### config.mk
export PLATFORM = ihp-sg13g2
export DESIGN_NAME = ex_mem_stage
export DESIGN_NICKNAME = d
export VERILOG_FILES = /design/src/rtl/ex_mem_stage.sv
export SDC_FILE = /design/constraint.sdc
export NUM_CORES = 1
export LEC_CHECK = 0
export ABC_AREA = 1
export BUFFER_PORTS_ARGS = -buffer_cell sg13g2_buf_2
export CORE_MARGIN = 30
export CORE_UTILIZATION = 45
export CTS_BUF_LIST = sg13g2_buf_4
export DETAILED_ROUTE_END_ITERATION = 10
export PLACE_DENSITY = 0.72
export SETUP_SLACK_MARGIN = 0.4
export SKIP_LAST_GASP = 1
export SLEW_MARGIN = 20
export SYNTH_ARGS = -nofsm -noshare
export SYNTH_HDL_FRONTEND = slang
export SYNTH_SLANG_ARGS = --single-unit
### constraint.sdc
create_clock -name clk -period 0.95 [get_ports clk]
set_input_delay 0.0475 -clock clk [delete_from_list [all_inputs] [get_ports clk]]
set_output_delay 0.0475 -clock clk [all_outputs]
set_load 0.02 [all_outputs]
### src/rtl/ex_mem_stage.sv
// EX/MEM pipeline register with a 2-entry skid buffer, registered in_ready and
// branch resolution. Define EX_MEM_STATS_EN to add stall/retire counters.
module ex_mem_stage #(
    parameter int DATA_W     = 32,
    parameter int REG_ADDR_W = 5
) (
    input  logic                  clk,
    input  logic                  reset,
    input  logic                  flush,
    input  logic                  in_valid,
    output logic                  in_ready,
    input  logic [DATA_W-1:0]     alu_result,
    input  logic                  zero_flag,
    input  logic [REG_ADDR_W-1:0] rd_addr,
    input  logic                  reg_write,
    input  logic                  mem_read,
    input  logic                  mem_write,
    input  logic [DATA_W-1:0]     store_data,
    input  logic                  is_branch,
    input  logic                  br_on_zero,
    input  logic [DATA_W-1:0]     branch_target,
    output logic                  out_valid,
    input  logic                  out_ready,
    output logic [DATA_W-1:0]     out_result,
    output logic [REG_ADDR_W-1:0] out_rd_addr,
    output logic                  out_reg_write,
    output logic                  out_mem_read,
    output logic                  out_mem_write,
    output logic [DATA_W-1:0]     out_store_data,
    output logic                  branch_taken,
    output logic [DATA_W-1:0]     branch_pc
`ifdef EX_MEM_STATS_EN
    ,
    output logic [31:0]           stall_cnt,
    output logic [31:0]           retire_cnt
`endif
);

    localparam int ENTRY_W = 2 * DATA_W + REG_ADDR_W + 3;

    logic [ENTRY_W-1:0] in_entry;
    logic [ENTRY_W-1:0] main_q, main_d, skid_q, skid_d;
    logic               main_valid_q, main_valid_d;
    logic               skid_valid_q, skid_valid_d;
    logic               in_ready_q, in_ready_d;
    logic               branch_taken_q, branch_taken_d;
    logic [DATA_W-1:0]  branch_pc_q, branch_pc_d;
    logic               accept, xfer, br_hit;

    assign in_entry = {alu_result, rd_addr, reg_write, mem_read, mem_write, store_data};
    assign accept   = in_valid & in_ready_q;
    assign xfer     = main_valid_q & out_ready;
    assign br_hit   = accept & is_branch & (zero_flag == br_on_zero);

    always_comb begin
        main_d         = main_q;
        skid_d         = skid_q;
        main_valid_d   = main_valid_q;
        skid_valid_d   = skid_valid_q;
        branch_taken_d = 1'b0;
        branch_pc_d    = branch_pc_q;
        in_ready_d     = in_ready_q;
        if (flush) begin
            // Output fields read as zero while empty after a flush.
            main_d       = '0;
            skid_d       = '0;
            main_valid_d = 1'b0;
            skid_valid_d = 1'b0;
            in_ready_d   = 1'b1;
        end else begin
            if (xfer) begin
                if (skid_valid_q) begin
                    main_d       = skid_q;
                    skid_valid_d = 1'b0;
                end else begin
                    main_valid_d = 1'b0;
                end
            end
            if (accept) begin
                if (!main_valid_q || (xfer && !skid_valid_q)) begin
                    main_d       = in_entry;
                    main_valid_d = 1'b1;
                end else begin
                    skid_d       = in_entry;
                    skid_valid_d = 1'b1;
                end
            end
            // Registered ready: only looks at next-cycle skid occupancy.
            in_ready_d     = !skid_valid_d;
            branch_taken_d = br_hit;
            if (br_hit) begin
                branch_pc_d = branch_target;
            end
        end
    end

    always_ff @(posedge clk) begin
        if (reset) begin
            main_q         <= '0;
            skid_q         <= '0;
            main_valid_q   <= 1'b0;
            skid_valid_q   <= 1'b0;
            in_ready_q     <= 1'b1;
            branch_taken_q <= 1'b0;
            branch_pc_q    <= '0;
        end else begin
            main_q         <= main_d;
            skid_q         <= skid_d;
            main_valid_q   <= main_valid_d;
            skid_valid_q   <= skid_valid_d;
            in_ready_q     <= in_ready_d;
            branch_taken_q <= branch_taken_d;
            branch_pc_q    <= branch_pc_d;
        end
    end

    assign in_ready     = in_ready_q;
    assign out_valid    = main_valid_q;
    assign branch_taken = branch_taken_q;
    assign branch_pc    = branch_pc_q;
    assign {out_result, out_rd_addr, out_reg_write, out_mem_read, out_mem_write,
            out_store_data} = main_q;

`ifdef EX_MEM_STATS_EN
    logic [31:0] stall_cnt_q, stall_cnt_d;
    logic [31:0] retire_cnt_q, retire_cnt_d;

    // Counters reflect the handshake seen on the ports, flush or not.
    always_comb begin
        stall_cnt_d  = stall_cnt_q;
        retire_cnt_d = retire_cnt_q;
        if (main_valid_q && !out_ready) begin
            stall_cnt_d = stall_cnt_q + 32'd1;
        end
        if (xfer) begin
            retire_cnt_d = retire_cnt_q + 32'd1;
        end
    end

    always_ff @(posedge clk) begin
        if (reset) begin
            stall_cnt_q  <= '0;
            retire_cnt_q <= '0;
        end else begin
            stall_cnt_q  <= stall_cnt_d;
            retire_cnt_q <= retire_cnt_d;
        end
    end

    assign stall_cnt  = stall_cnt_q;
    assign retire_cnt = retire_cnt_q;
`endif

endmodule

==> results of run 1 <==
[critical path: stages (launching register included)]
cell             delay [ns]
sg13g2_dfrbpq_2        0.20
sg13g2_nand2_2         0.09
sg13g2_nor3_2          0.13
sg13g2_buf_8           0.10
sg13g2_and2_2          0.12
sg13g2_buf_8           0.11
sg13g2_buf_16          0.08
sg13g2_nor2_1          0.03
sg13g2_nor2_1          0.12
[metrics by stage]
stage | utilization [%] | power, µW | TNS [ns]
floorplan | - | 11400 | 0
global placement | 58.96 | 12090 | -7.234
detailed placement | 59.02 | 12120 | -14.93
CTS | 70.06 | 16420 | -6.224
global route | 80.53 | 17680 | -24.20
finish | 80.53 | 17170 | -13.73
[repair_timing]
item	in CTS	in global routing
pin swaps	51	88
resized for setup	180	461
endpoints found under the hold margin	176	3
setup buffers	14	81
cloned	0	0
setup endpoints to repair	287	287
[kinds of logic after synthesis]
group / Yosys count / synth area share, %
other: 1 / 0.04381
AND/OR/NAND/NOR: 644 / 30.96
XOR/XNOR: 1 / 0.08761
flip-flops: 180 / 53.23
AO/OA/AOI/OAI: 146 / 7.995
buffers and inverters: 171 / 7.688
[area by class of cell]
cell class | count | area [µm²] | share of cell area [%]
Timing Repair Buffer | 604 | 10250 | 35.16
Sequential cell | 180 | 9009 | 30.91
Multi-Input combinational cell | 791 | 7354 | 25.23
Tie cell | 180 | 1306 | 4.482
Clock buffer | 49 | 711.2 | 2.440
Inverter | 80 | 448.2 | 1.538
Clock inverter | 13 | 70.76 | 0.2428
[report_power, final]
part | internal, µW | total [µW] | switching (µW)
logic | 1460 | 2580 | 1120
clock network | 1930 | 3950 | 2010
registers | 10500 | 10600 | 114
[flip-flops by register name, indices dropped and copies added, names as in the netlist]
register,count
branch_taken,1
main_q,72
out_valid,1
skid_q,72
skid_valid_q,1
branch_pc,32
in_ready,1
[metal layers]
metal	wire [µm]	global-route usage [%]
Metal2	29160	24.12
Metal3	20030	13.86
Metal4	2692	0.04844
Metal5	20	0
[how the worst max path moves through the flow]
stage / start / to / cells past startpoint
floorplan: in_ready / branch_pc[10] / 7
global placement: in_ready / skid_q[29] / 7
detailed placement: skid_valid_q / main_q[35] / 10
CTS: in_ready / skid_q[48] / 7
global route: in_ready / branch_pc[21] / 8
finish: in_ready / branch_pc[21] / 8
[synth_stat cells]
| master | count | share of area (%) |
|---|---|---|
| sg13g2_nand2_1 | 251 | 11 |
| sg13g2_nor2_1 | 212 | 9.3 |
| sg13g2_dfrbpq_1 | 180 | 53 |
| sg13g2_nand3_1 | 144 | 7.9 |
| sg13g2_inv_1 | 78 | 2.6 |
| sg13g2_a21oi_1 | 74 | 4.1 |
| sg13g2_o21ai_1 | 72 | 3.9 |
| sg13g2_buf_2 | 56 | 3.1 |
| sg13g2_nand3b_1 | 32 | 2.5 |
| sg13g2_buf_1 | 30 | 1.3 |
| sg13g2_buf_8 | 4 | 0.57 |
| sg13g2_and2_1 | 2 | 0.11 |
| sg13g2_inv_2 | 2 | 0.088 |
| sg13g2_nand2_2 | 2 | 0.13 |
| sg13g2_buf_4 | 1 | 0.088 |
| sg13g2_nor3_2 | 1 | 0.099 |
| sg13g2_tiehi | 1 | 0.044 |
| sg13g2_xnor2_1 | 1 | 0.088 |
==> results.md, run 1 <==
- Leakage power of the design: 0.7848 µW
- Data required time at the worst endpoint: approximately 1.2 ns
- Hold Fails Final Rpt: 3
- Violations in the final reports: negative hold slack, max-fanout violations, negative setup slack
- Vertical extent of the die: 251.9 µm
- Count of warnings emitted by yosys: 1
- Clock-pin slew on the worst setup and hold paths: approximately 0.05 ns
- Final period utilization: 118.7%
- Worst reg-to-reg path cell count: 8
- Residual DRC count: 0
- Post-route insts no fill: approximately 1900
- Max-slew violation count: 0
- Area growth from synthesis to layout: 75.94%
- Number of hold buffers added after CTS: between 100 and 150
- Clock tree root driver cell: sg13g2_buf_4
- Seq cells post-synth: between 150 and 200
- Worst Path Class, Setup: flop to flop
- Std cell rows: 50
- Post-synthesis instance area: approximately 0.017 mm²
- Number of maximum-capacitance constraint violations: 0
- Number of cells on the worst hold path: 5
- Clock Path Buffers: 3
- Clock tree skew after final layout: approximately 0.014 ns
- Clock Sinks: 180
- Detailed-router iteration count before antenna repair: 5
- Final weighted congestion of routability-driven global placement: ~0.58
- Share of layout cells above drive strength 1: around 40%
- Number of violations reported at the end of detailed-routing iteration 0: 835
- DP Wirelength: 33280 µm
- Max rail drop VDD: 21140 µV
- Pre-CTS worst setup slack: -0.2636 ns
- Total power density per cell area: 589.2 mW/mm²
- Finish-stage setup viols: between 150 and 200
- Yosys cell types: 18
- Number of buffers added by the clock tree synthesis step: 49
- First-pass GRT wire length: 67410 µm
- Startpoint kind of the worst setup timing path: flop
- Transition time at the pin with the least slew margin: 0.2401 ns
- Final-layout worst hold slack: -0.005092 ns
- Setup WS post-layout: -0.1774 ns
- Hold Path Sink: skid_q[47]
- Clock insertion delay at the later pin of the skew report: around 0.40 ns
- Mean routed wirelength per cell: ~27 µm
- Fill cell count: approximately 1300
- Sequential fraction of the synthesis area: between 50% and 60%
- Final instance area: 0.02915 mm²
- Final wirelength: around 52000 µm
- Vias in the first global route: between 9000 and 10000
- Overall die area: roughly 0.063 mm²
- Arr. time, crit path: ~1.4 ns
- Maximum number of pins on one net before global-route repair: 17
- Standard cell core area: about 0.036 mm²
- Type of element capturing the critical path: flop
- Max_slew headroom: approximately nine tenths
- CTS tree: built
- Register-to-Register Setup Slack: -0.18 ns
- Initial antenna violation count: 0
- Global-route congestion overflow total: 0
- Crit path max fanout: 7
- Number of antenna cells inserted: 0
- Result of the run: complete, but fails checks
- Syn Inst Count: between 1000 and 1500
- Start of the worst register-to-register path: in_ready
- Tapcell Cnt: 0
- Max-fanout violation count: 1
- Standard cell area after detailed placement: ~0.021 mm²
- Max Freq: between 800 and 900 MHz
- Setup repair after global routing missed its margin: true
- Count of vias placed by the detailed router: around 10000
- All-Layer GR Usage: 9.232%
- Top Ports: around 220
- Count of buffers from port buffering: approximately 220
- Minimum clock period: between 1 and 1.5 ns
- Worst R2R End: branch_pc[21]
- Number of H-tree levels: 5
- Total Nets Final: between 1500 and 2000
- Worst min-delay path class: primary input to flop
- # placed instances: roughly 1600
- Top library cells by usage in the layout, fill and taps aside: sg13g2_buf_8, sg13g2_tiehi, sg13g2_nor2_1, sg13g2_nand3_1, sg13g2_buf_2
- Average via count per standard cell: around 5.4
- Most common library cell in the layout ignoring fill and taps: sg13g2_buf_8
- Remaining antenna violation count: 0
- Mean cell area of the mapped netlist: about 14 µm²
- Initial standard-cell utilization of the core: roughly 46%
- Width of the chip: approximately 250 µm
- Start point of the worst min-delay path: reset
(Power assumes the default switching activity.)
==> run 2, diff against run 1 <==
- CTS_CLUSTER_DIAMETER: default -> 40
- SETUP_SLACK_MARGIN: 0.4 -> 0.05
==> results.md, run 2 (synthesis gave the netlist of run 1 again) <==
- Share of layout cells above drive strength 1: a little under a third
- Crit path max-delay cell type: sg13g2_dfrbpq_2
- Count of vias placed by the detailed router: between 9000 and 10000
- Worst reg-to-reg path cell count: 9
- Fill cell count: 1599
- Worst min-delay path class: primary input to flop
- # placed instances: around 1600
- Setup repair after global routing missed its margin: true
- Data required time at the worst endpoint: 1.23 ns
- Number of buffers added by the clock tree synthesis step: 49
- Clock insertion delay at the later pin of the skew report: 0.40 ns
- Area growth from synthesis to layout: 58.03%
- Arr. time, crit path: roughly 1.4 ns
- All-Layer GR Usage: a little under a tenth
- Number of antenna cells inserted: 0
- Type of element capturing the critical path: flop
- Overall die area: 0.06344 mm²
- Final period utilization: 113.6%
- Setup WS post-layout: -0.1293 ns
- Vias in the first global route: approximately 10000
- Final-layout worst hold slack: between 0.05 and 0.06 ns
- Worst Path Class, Setup: flop to flop
- Worst R2R End: branch_pc[15]
- Clock-pin slew on the worst setup and hold paths: around 0.05 ns
- Pre-CTS worst setup slack: -0.4888 ns
- Capture point of the worst path: branch_pc[15]
- Max Freq: a little over 900 MHz
- Crit path max fanout: 6
- DP Wirelength: 33730 µm
- Maximum number of pins on one net before global-route repair: 17
- Total Nets Final: between 1500 and 2000
- Total power density per cell area: 630.0 mW/mm²
- Top cell by count, worst path: sg13g2_buf_16
- Width of the chip: around 250 µm
- Clock tree skew after final layout: between 0.01 and 0.015 ns
- Clock Sinks: between 150 and 200
- Transition time at the pin with the least slew margin: around 0.19 ns
- Max_slew headroom: 92.27%
- Count of buffers from port buffering: 218
- Final core utilization: 72.33%
- Max-slew violation count: 0
- Post-route insts no fill: about 1800
- Final wirelength: between 40000 and 50000 µm
- First-pass GRT wire length: a little under 70000 µm
- Kind of cell adding the most delay to the critical path: buffers and inverters
- Max rail drop VDD: between 15000 and 20000 µV
- Number of violations reported at the end of detailed-routing iteration 0: ~520
- Start of the worst register-to-register path: in_ready
- Std cell rows: 50
- Average via count per standard cell: between 5 and 6
- Critical Path Start: in_ready
- Top library cells by usage in the layout, fill and taps aside: sg13g2_buf_2, sg13g2_nand2_1, sg13g2_tiehi, sg13g2_dfrbpq_1, sg13g2_nor2_1
- Tapcell Cnt: 0
- Initial antenna violation count: 0
- Highest cell delay on the worst timing path: around 0.19 ns
- Clock Path Buffers: 3
- CTS tree: built
- Global-route congestion overflow total: 0
- Remaining antenna violation count: 0
- Initial standard-cell utilization of the core: about 46%
- Detailed-router iteration count before antenna repair: 4
- Register-to-Register Setup Slack: -0.13 ns
- Residual DRC count: 0
- Total design power: approximately 16000 µW
- Mean routed wirelength per cell: 25.91 µm
- Violations in the final reports: max-fanout violations, negative setup slack
- Most common library cell in the layout ignoring fill and taps: sg13g2_buf_2
- Number of maximum-capacitance constraint violations: 0
- Result of the run: complete, but fails checks
- Max-fanout violation count: 1
- Hold Fails Final Rpt: 0
- Instance count on the critical path: 9
- Critical path buffer and inverter count: 4
- Finish-stage setup viols: between 150 and 200
- Minimum clock period: roughly 1.1 ns
- Startpoint kind of the worst setup timing path: flop
- Clock tree root driver cell: sg13g2_buf_4
- Leakage power of the design: 0.8645 µW
- CP Cell Sequence: nand2_2, buf_8, nor3_2, buf_2, buf_16, buf_16, nand3b_1, nand2_1, nor2_2
- Vertical extent of the die: roughly 250 µm
- Top Ports: 219
- Final weighted congestion of routability-driven global placement: 0.5999
- Number of H-tree levels: 5
- Standard cell core area: 0.03620 mm²
run 2: what timing repair did:
item                                    in CTS  in global routing
hold buffers                               105                  0
endpoints found under the hold margin      176                  0
pin swaps                                  100                 70
gates resized for setup                    176                106
endpoints found under the setup margin     180                182
gates cloned                                 0                  0
setup buffers                               14                  9
run 2: worst min path at each step:
stage	start	end	slack (ns)	depth (start not counted)
after global placement	alu_result[22]	skid_q[62]	0.24	3
final	reset	skid_q[27]	0.05	5
after detailed placement	mem_write	skid_q[32]	0.24	3
after global routing	out_ready	skid_valid_q	0.04	5
after floorplan	store_data[0]	skid_q[0]	0.17	2
after CTS	out_ready	skid_valid_q	0.02	5
run 2: area by class of cell:
class	instances	area, µm²	area share [%]
inverters	80	460.9	1.760
tie cells	180	1306	4.990
repair buffers	535	7860	30.02
clock inverters	12	65.32	0.2495
multi-input cells	791	6955	26.56
flip-flops and latches	180	8823	33.70
clock buffers	49	711.2	2.717
run 2: worst register-to-register path, stage delays in order, from the launching register on:
cell and delay (ns):
sg13g2_dfrbpq_2 0.19, sg13g2_nand2_2 0.06, sg13g2_buf_8 0.09, sg13g2_nor3_2 0.10
sg13g2_buf_2 0.13, sg13g2_buf_16 0.10, sg13g2_buf_16 0.08, sg13g2_nand3b_1 0.11
sg13g2_nand2_1 0.07, sg13g2_nor2_2 0.03
run 2: stage by stage:
| stage | instance area, µm² | setup TNS [ns] |
|---|---|---|
| after global routing | 26180 | -25.21 |
| after CTS | 25230 | -4.966 |
| after global placement | 21400 | -8.519 |
| final | 26180 | -14.31 |
| after detailed placement | 21420 | -26.66 |
| after floorplan | 17920 | 0 |
run 2: power by group:
group          switching [µW]  internal [µW]  total [µW]
clock                    1940           1930        3860
sequential               79.8          10500       10600
combinational            1010           1070        2080
run 2: layer usage:
layer	vias up	routed length (µm)	track usage, %
Metal2	4408	25110	23.61
Metal5	-	0	0
Metal3	254	20570	14.81
Metal1	4973	-	-
Metal4	0	1665	0.2630
==> run 3, diff against run 2 <==
- ABC_AREA: 1 -> default
==> results.md, run 3 <==
- Vias in the first global route: roughly 8700
- First-pass GRT wire length: approximately 63000 µm
- Standard cell core area: between 0.03 and 0.04 mm²
- Proportion of power drawn by the clock network: between 20% and 30%
- Sequential fraction of design power: 65.5%
- Data required time at the worst endpoint: roughly 1.2 ns
- Startpoint kind of the worst setup timing path: flop
- Max Freq: between 900 and 1000 MHz
- Seq cells post-synth: 180
- Final wirelength: approximately 42000 µm
- Maximum number of pins on one net before global-route repair: 17
- Fill cell count: around 1500
- Most frequently used flop master after synthesis: sg13g2_dfrbpq_1
- Area growth from synthesis to layout: 49.70%
- Top Ports: ~220
- Max_slew headroom: between 90 and 100%
- Mean routed wirelength per cell: 27.45 µm
- Final weighted congestion of routability-driven global placement: ~0.60
- Number of cells on the worst hold path: 6
- Residual DRC count: 0
- Instance count on the critical path: 6
- Pre-CTS worst setup slack: -0.08673 ns
- Number of H-tree levels: 5
- Finish-stage setup viols: ~130
- Count of warnings emitted by yosys: 1
- Initial antenna violation count: 0
- Average via count per standard cell: ~5.3
- Crit path max-delay cell type: sg13g2_dfrbpq_1
- Clock Sinks: 180
- Crit path max fanout: 8
- Global-route congestion overflow total: 0
- Count of vias placed by the detailed router: between 8000 and 9000
- Clock Path Buffers: 3
- Highest cell delay on the worst timing path: between 0.15 and 0.2 ns
- Post-synth top area cell: sg13g2_dfrbpq_1
- Violations in the final reports: max-fanout violations, negative setup slack
- Number of antenna cells inserted: 0
- Width of the chip: ~250 µm
- Detailed-router iteration count before antenna repair: 4
- Setup WS post-layout: -0.05979 ns
- All-Layer GR Usage: under 10%
- Max-fanout violation count: 1
- Count of buffers from port buffering: 218
- Max rail drop VDD: roughly 11000 µV
- Proportion of total power due to net switching: between 10% and 20%
- Number of buffers added by the clock tree synthesis step: a little under 50
- Tapcell Cnt: 0
- Syn Inst Count: between 800 and 900
- Clock insertion delay at the later pin of the skew report: 0.41 ns
- Top cells by area in the synthesized netlist: sg13g2_dfrbpq_1, sg13g2_a21oi_1, sg13g2_nand2_1, sg13g2_a21oi_2, sg13g2_nand2_2
- Transition time at the pin with the least slew margin: roughly 0.22 ns
- Clock tree root driver cell: sg13g2_buf_4
- Total design power: ~16000 µW
- Hold Fails Final Rpt: 0
- Combinational fraction of design power: between 10% and 20%
- Yosys cell types: 25
- Mean cell area of the mapped netlist: about 18 µm²
- Internal power consumption: around 13000 µW
- Clock-pin slew on the worst setup and hold paths: roughly 0.050 ns
- Vertical extent of the die: 248.7 µm
- Type of element capturing the critical path: flop
- Final period utilization: 106.3%
- CTS tree: built
- Top cell by count, worst path: sg13g2_buf_16
- Worst min-delay path class: primary input to flop
- Share of Yosys cell area claimed by the top area cell type: between 50% and 60%
- Initial standard-cell utilization of the core: between 40% and 50%
- Overall die area: between 0.06 and 0.07 mm²
- Share of layout cells above drive strength 1: around two fifths
- Number of maximum-capacitance constraint violations: 0
- Number of violations reported at the end of detailed-routing iteration 0: between 400 and 500
- Setup repair after global routing missed its margin: true
- Kind of cell adding the most delay to the critical path: compound AO/OA/AOI/OAI gates
- Arr. time, crit path: around 1.3 ns
- Most common library cell in the layout ignoring fill and taps: sg13g2_buf_2
- Worst reg-to-reg path cell count: 6
- Result of the run: complete, but fails checks
- Total power density per cell area: 667.9 mW/mm²
- Remaining antenna violation count: 0
- Minimum clock period: between 1 and 1.5 ns
- Post-synth top cells: sg13g2_nand2_1, sg13g2_dfrbpq_1, sg13g2_a21oi_1
- CP Cell Sequence: nand2b_2, a21o_2, buf_16, buf_16, o21ai_1, a21oi_2
- Most frequently used cell type in the post-synthesis netlist: sg13g2_nand2_1
- Std cell rows: between 40 and 50
- Total Nets Final: between 1500 and 2000
- Switching power total: between 2000 and 3000 µW
- Worst Path Class, Setup: flop to flop
- Sequential fraction of the synthesis area: a little under three fifths
- Clock tree skew after final layout: 0.01240 ns
- Leakage power of the design: approximately 0.9 µW
- Max-slew violation count: 0
- Critical path buffer and inverter count: 2
- Top library cells by usage in the layout, fill and taps aside: sg13g2_buf_2, sg13g2_nand2_1, sg13g2_tiehi, sg13g2_dfrbpq_1, sg13g2_a21oi_1
- Post-synthesis instance area: ~0.016 mm²
- DP Wirelength: between 30000 and 40000 µm
## run 3: cell types whose count changed in the layout (fill, tap and decap cells not counted), sizes merged, moves of 2 or more
| cell | before | now |
|---|---|---|
| a21oi | 74 | 249 |
| inv | 92 | 13 |
| a21o | 0 | 2 |
| nand3b | 32 | 0 |
| and2 | 2 | 0 |
| nand2b | 0 | 2 |
| dlygate4sd3 | 105 | 108 |
| nand4 | 0 | 2 |
| and4 | 0 | 2 |
| nand3 | 144 | 1 |
| buf | 479 | 437 |
| nor2 | 212 | 2 |
| nand2 | 253 | 283 |
## run 3: logic make-up after synthesis
kind of cell    synth area share, %
compound gates                20.81
xor+xnor                    0.09063
other cells                 0.04532
simple gates                  15.23
buf+inv                       8.769
flops                         55.06
## run 3: per-layer routing
| layer | track usage, % | wire [µm] |
|---|---|---|
| Metal2 | 21.94 | 22370 |
| Metal5 | 0 | 11 |
| Metal4 | 0.2104 | 1181 |
| Metal3 | 14.33 | 18660 |
## run 3: power by group through the flow
stage / combinational (µW) / clock (µW) / sequential (µW)
after floorplan: 531 / 0 / 10700
after global placement: 1150 / 0 / 10600
after detailed placement: 1160 / 0 / 10600
after CTS: 1590 / 3910 / 10500
after global routing: 1790 / 4210 / 10500
final: 1660 / 3860 / 10500
## run 3: worst paths after layout
path	slack [ns]	endpoint	from
max	-0.06	main_q[45]	skid_valid_q
min	0.12	branch_pc[2]	is_branch
max reg2reg	-0.06	main_q[45]	skid_valid_q
min reg2reg	0.29	main_q[6]	main_q[6]
## run 3: worst reg2reg max path, delay by kind of cell, from the launching register on
family	cells	stage delay, ns
buffers and inverters	2	0.19
AO/OA/AOI/OAI	3	0.38
AND/OR/NAND/NOR	1	0.14
flip-flops	1	0.19
## run 3: layout make-up
cell class	count	area [µm²]	share of cell area [%]
sequential	180	8822	36.79
timing repair buffer	496	7034	29.34
multi-input combinational	620	6031	25.16
tie	180	1306	5.449
clock buffer	49	711.2	2.967
clock inverter	12	65.32	0.2724
inverter	1	5.443	0.02270
## run 3: what timing repair did
item | CTS | global route
pin swaps | 21 | 17
hold buffers | 108 | 0
endpoints found under the setup margin | 171 | 180
gates resized for setup | 134 | 33
setup buffers | 25 | 4
endpoints found under the hold margin | 179 | 0
## run 3: per-stage QoR
stage | std cells | setup TNS (ns) | hold slack, ns | util, % | instance area (µm²)
after floorplan | 1059 | 0 | 0.1467 | - | 17320
after global placement | 1340 | -1.442 | 0.2179 | 56.84 | 19810
after detailed placement | 1340 | -3.828 | 0.2238 | 56.84 | 19810
after CTS | 1534 | -3.363 | 0.1070 | 67.98 | 23690
after global routing | 1538 | -11.98 | 0.07785 | 68.79 | 23980
final | 1538 | -3.452 | 0.1194 | 68.79 | 23980
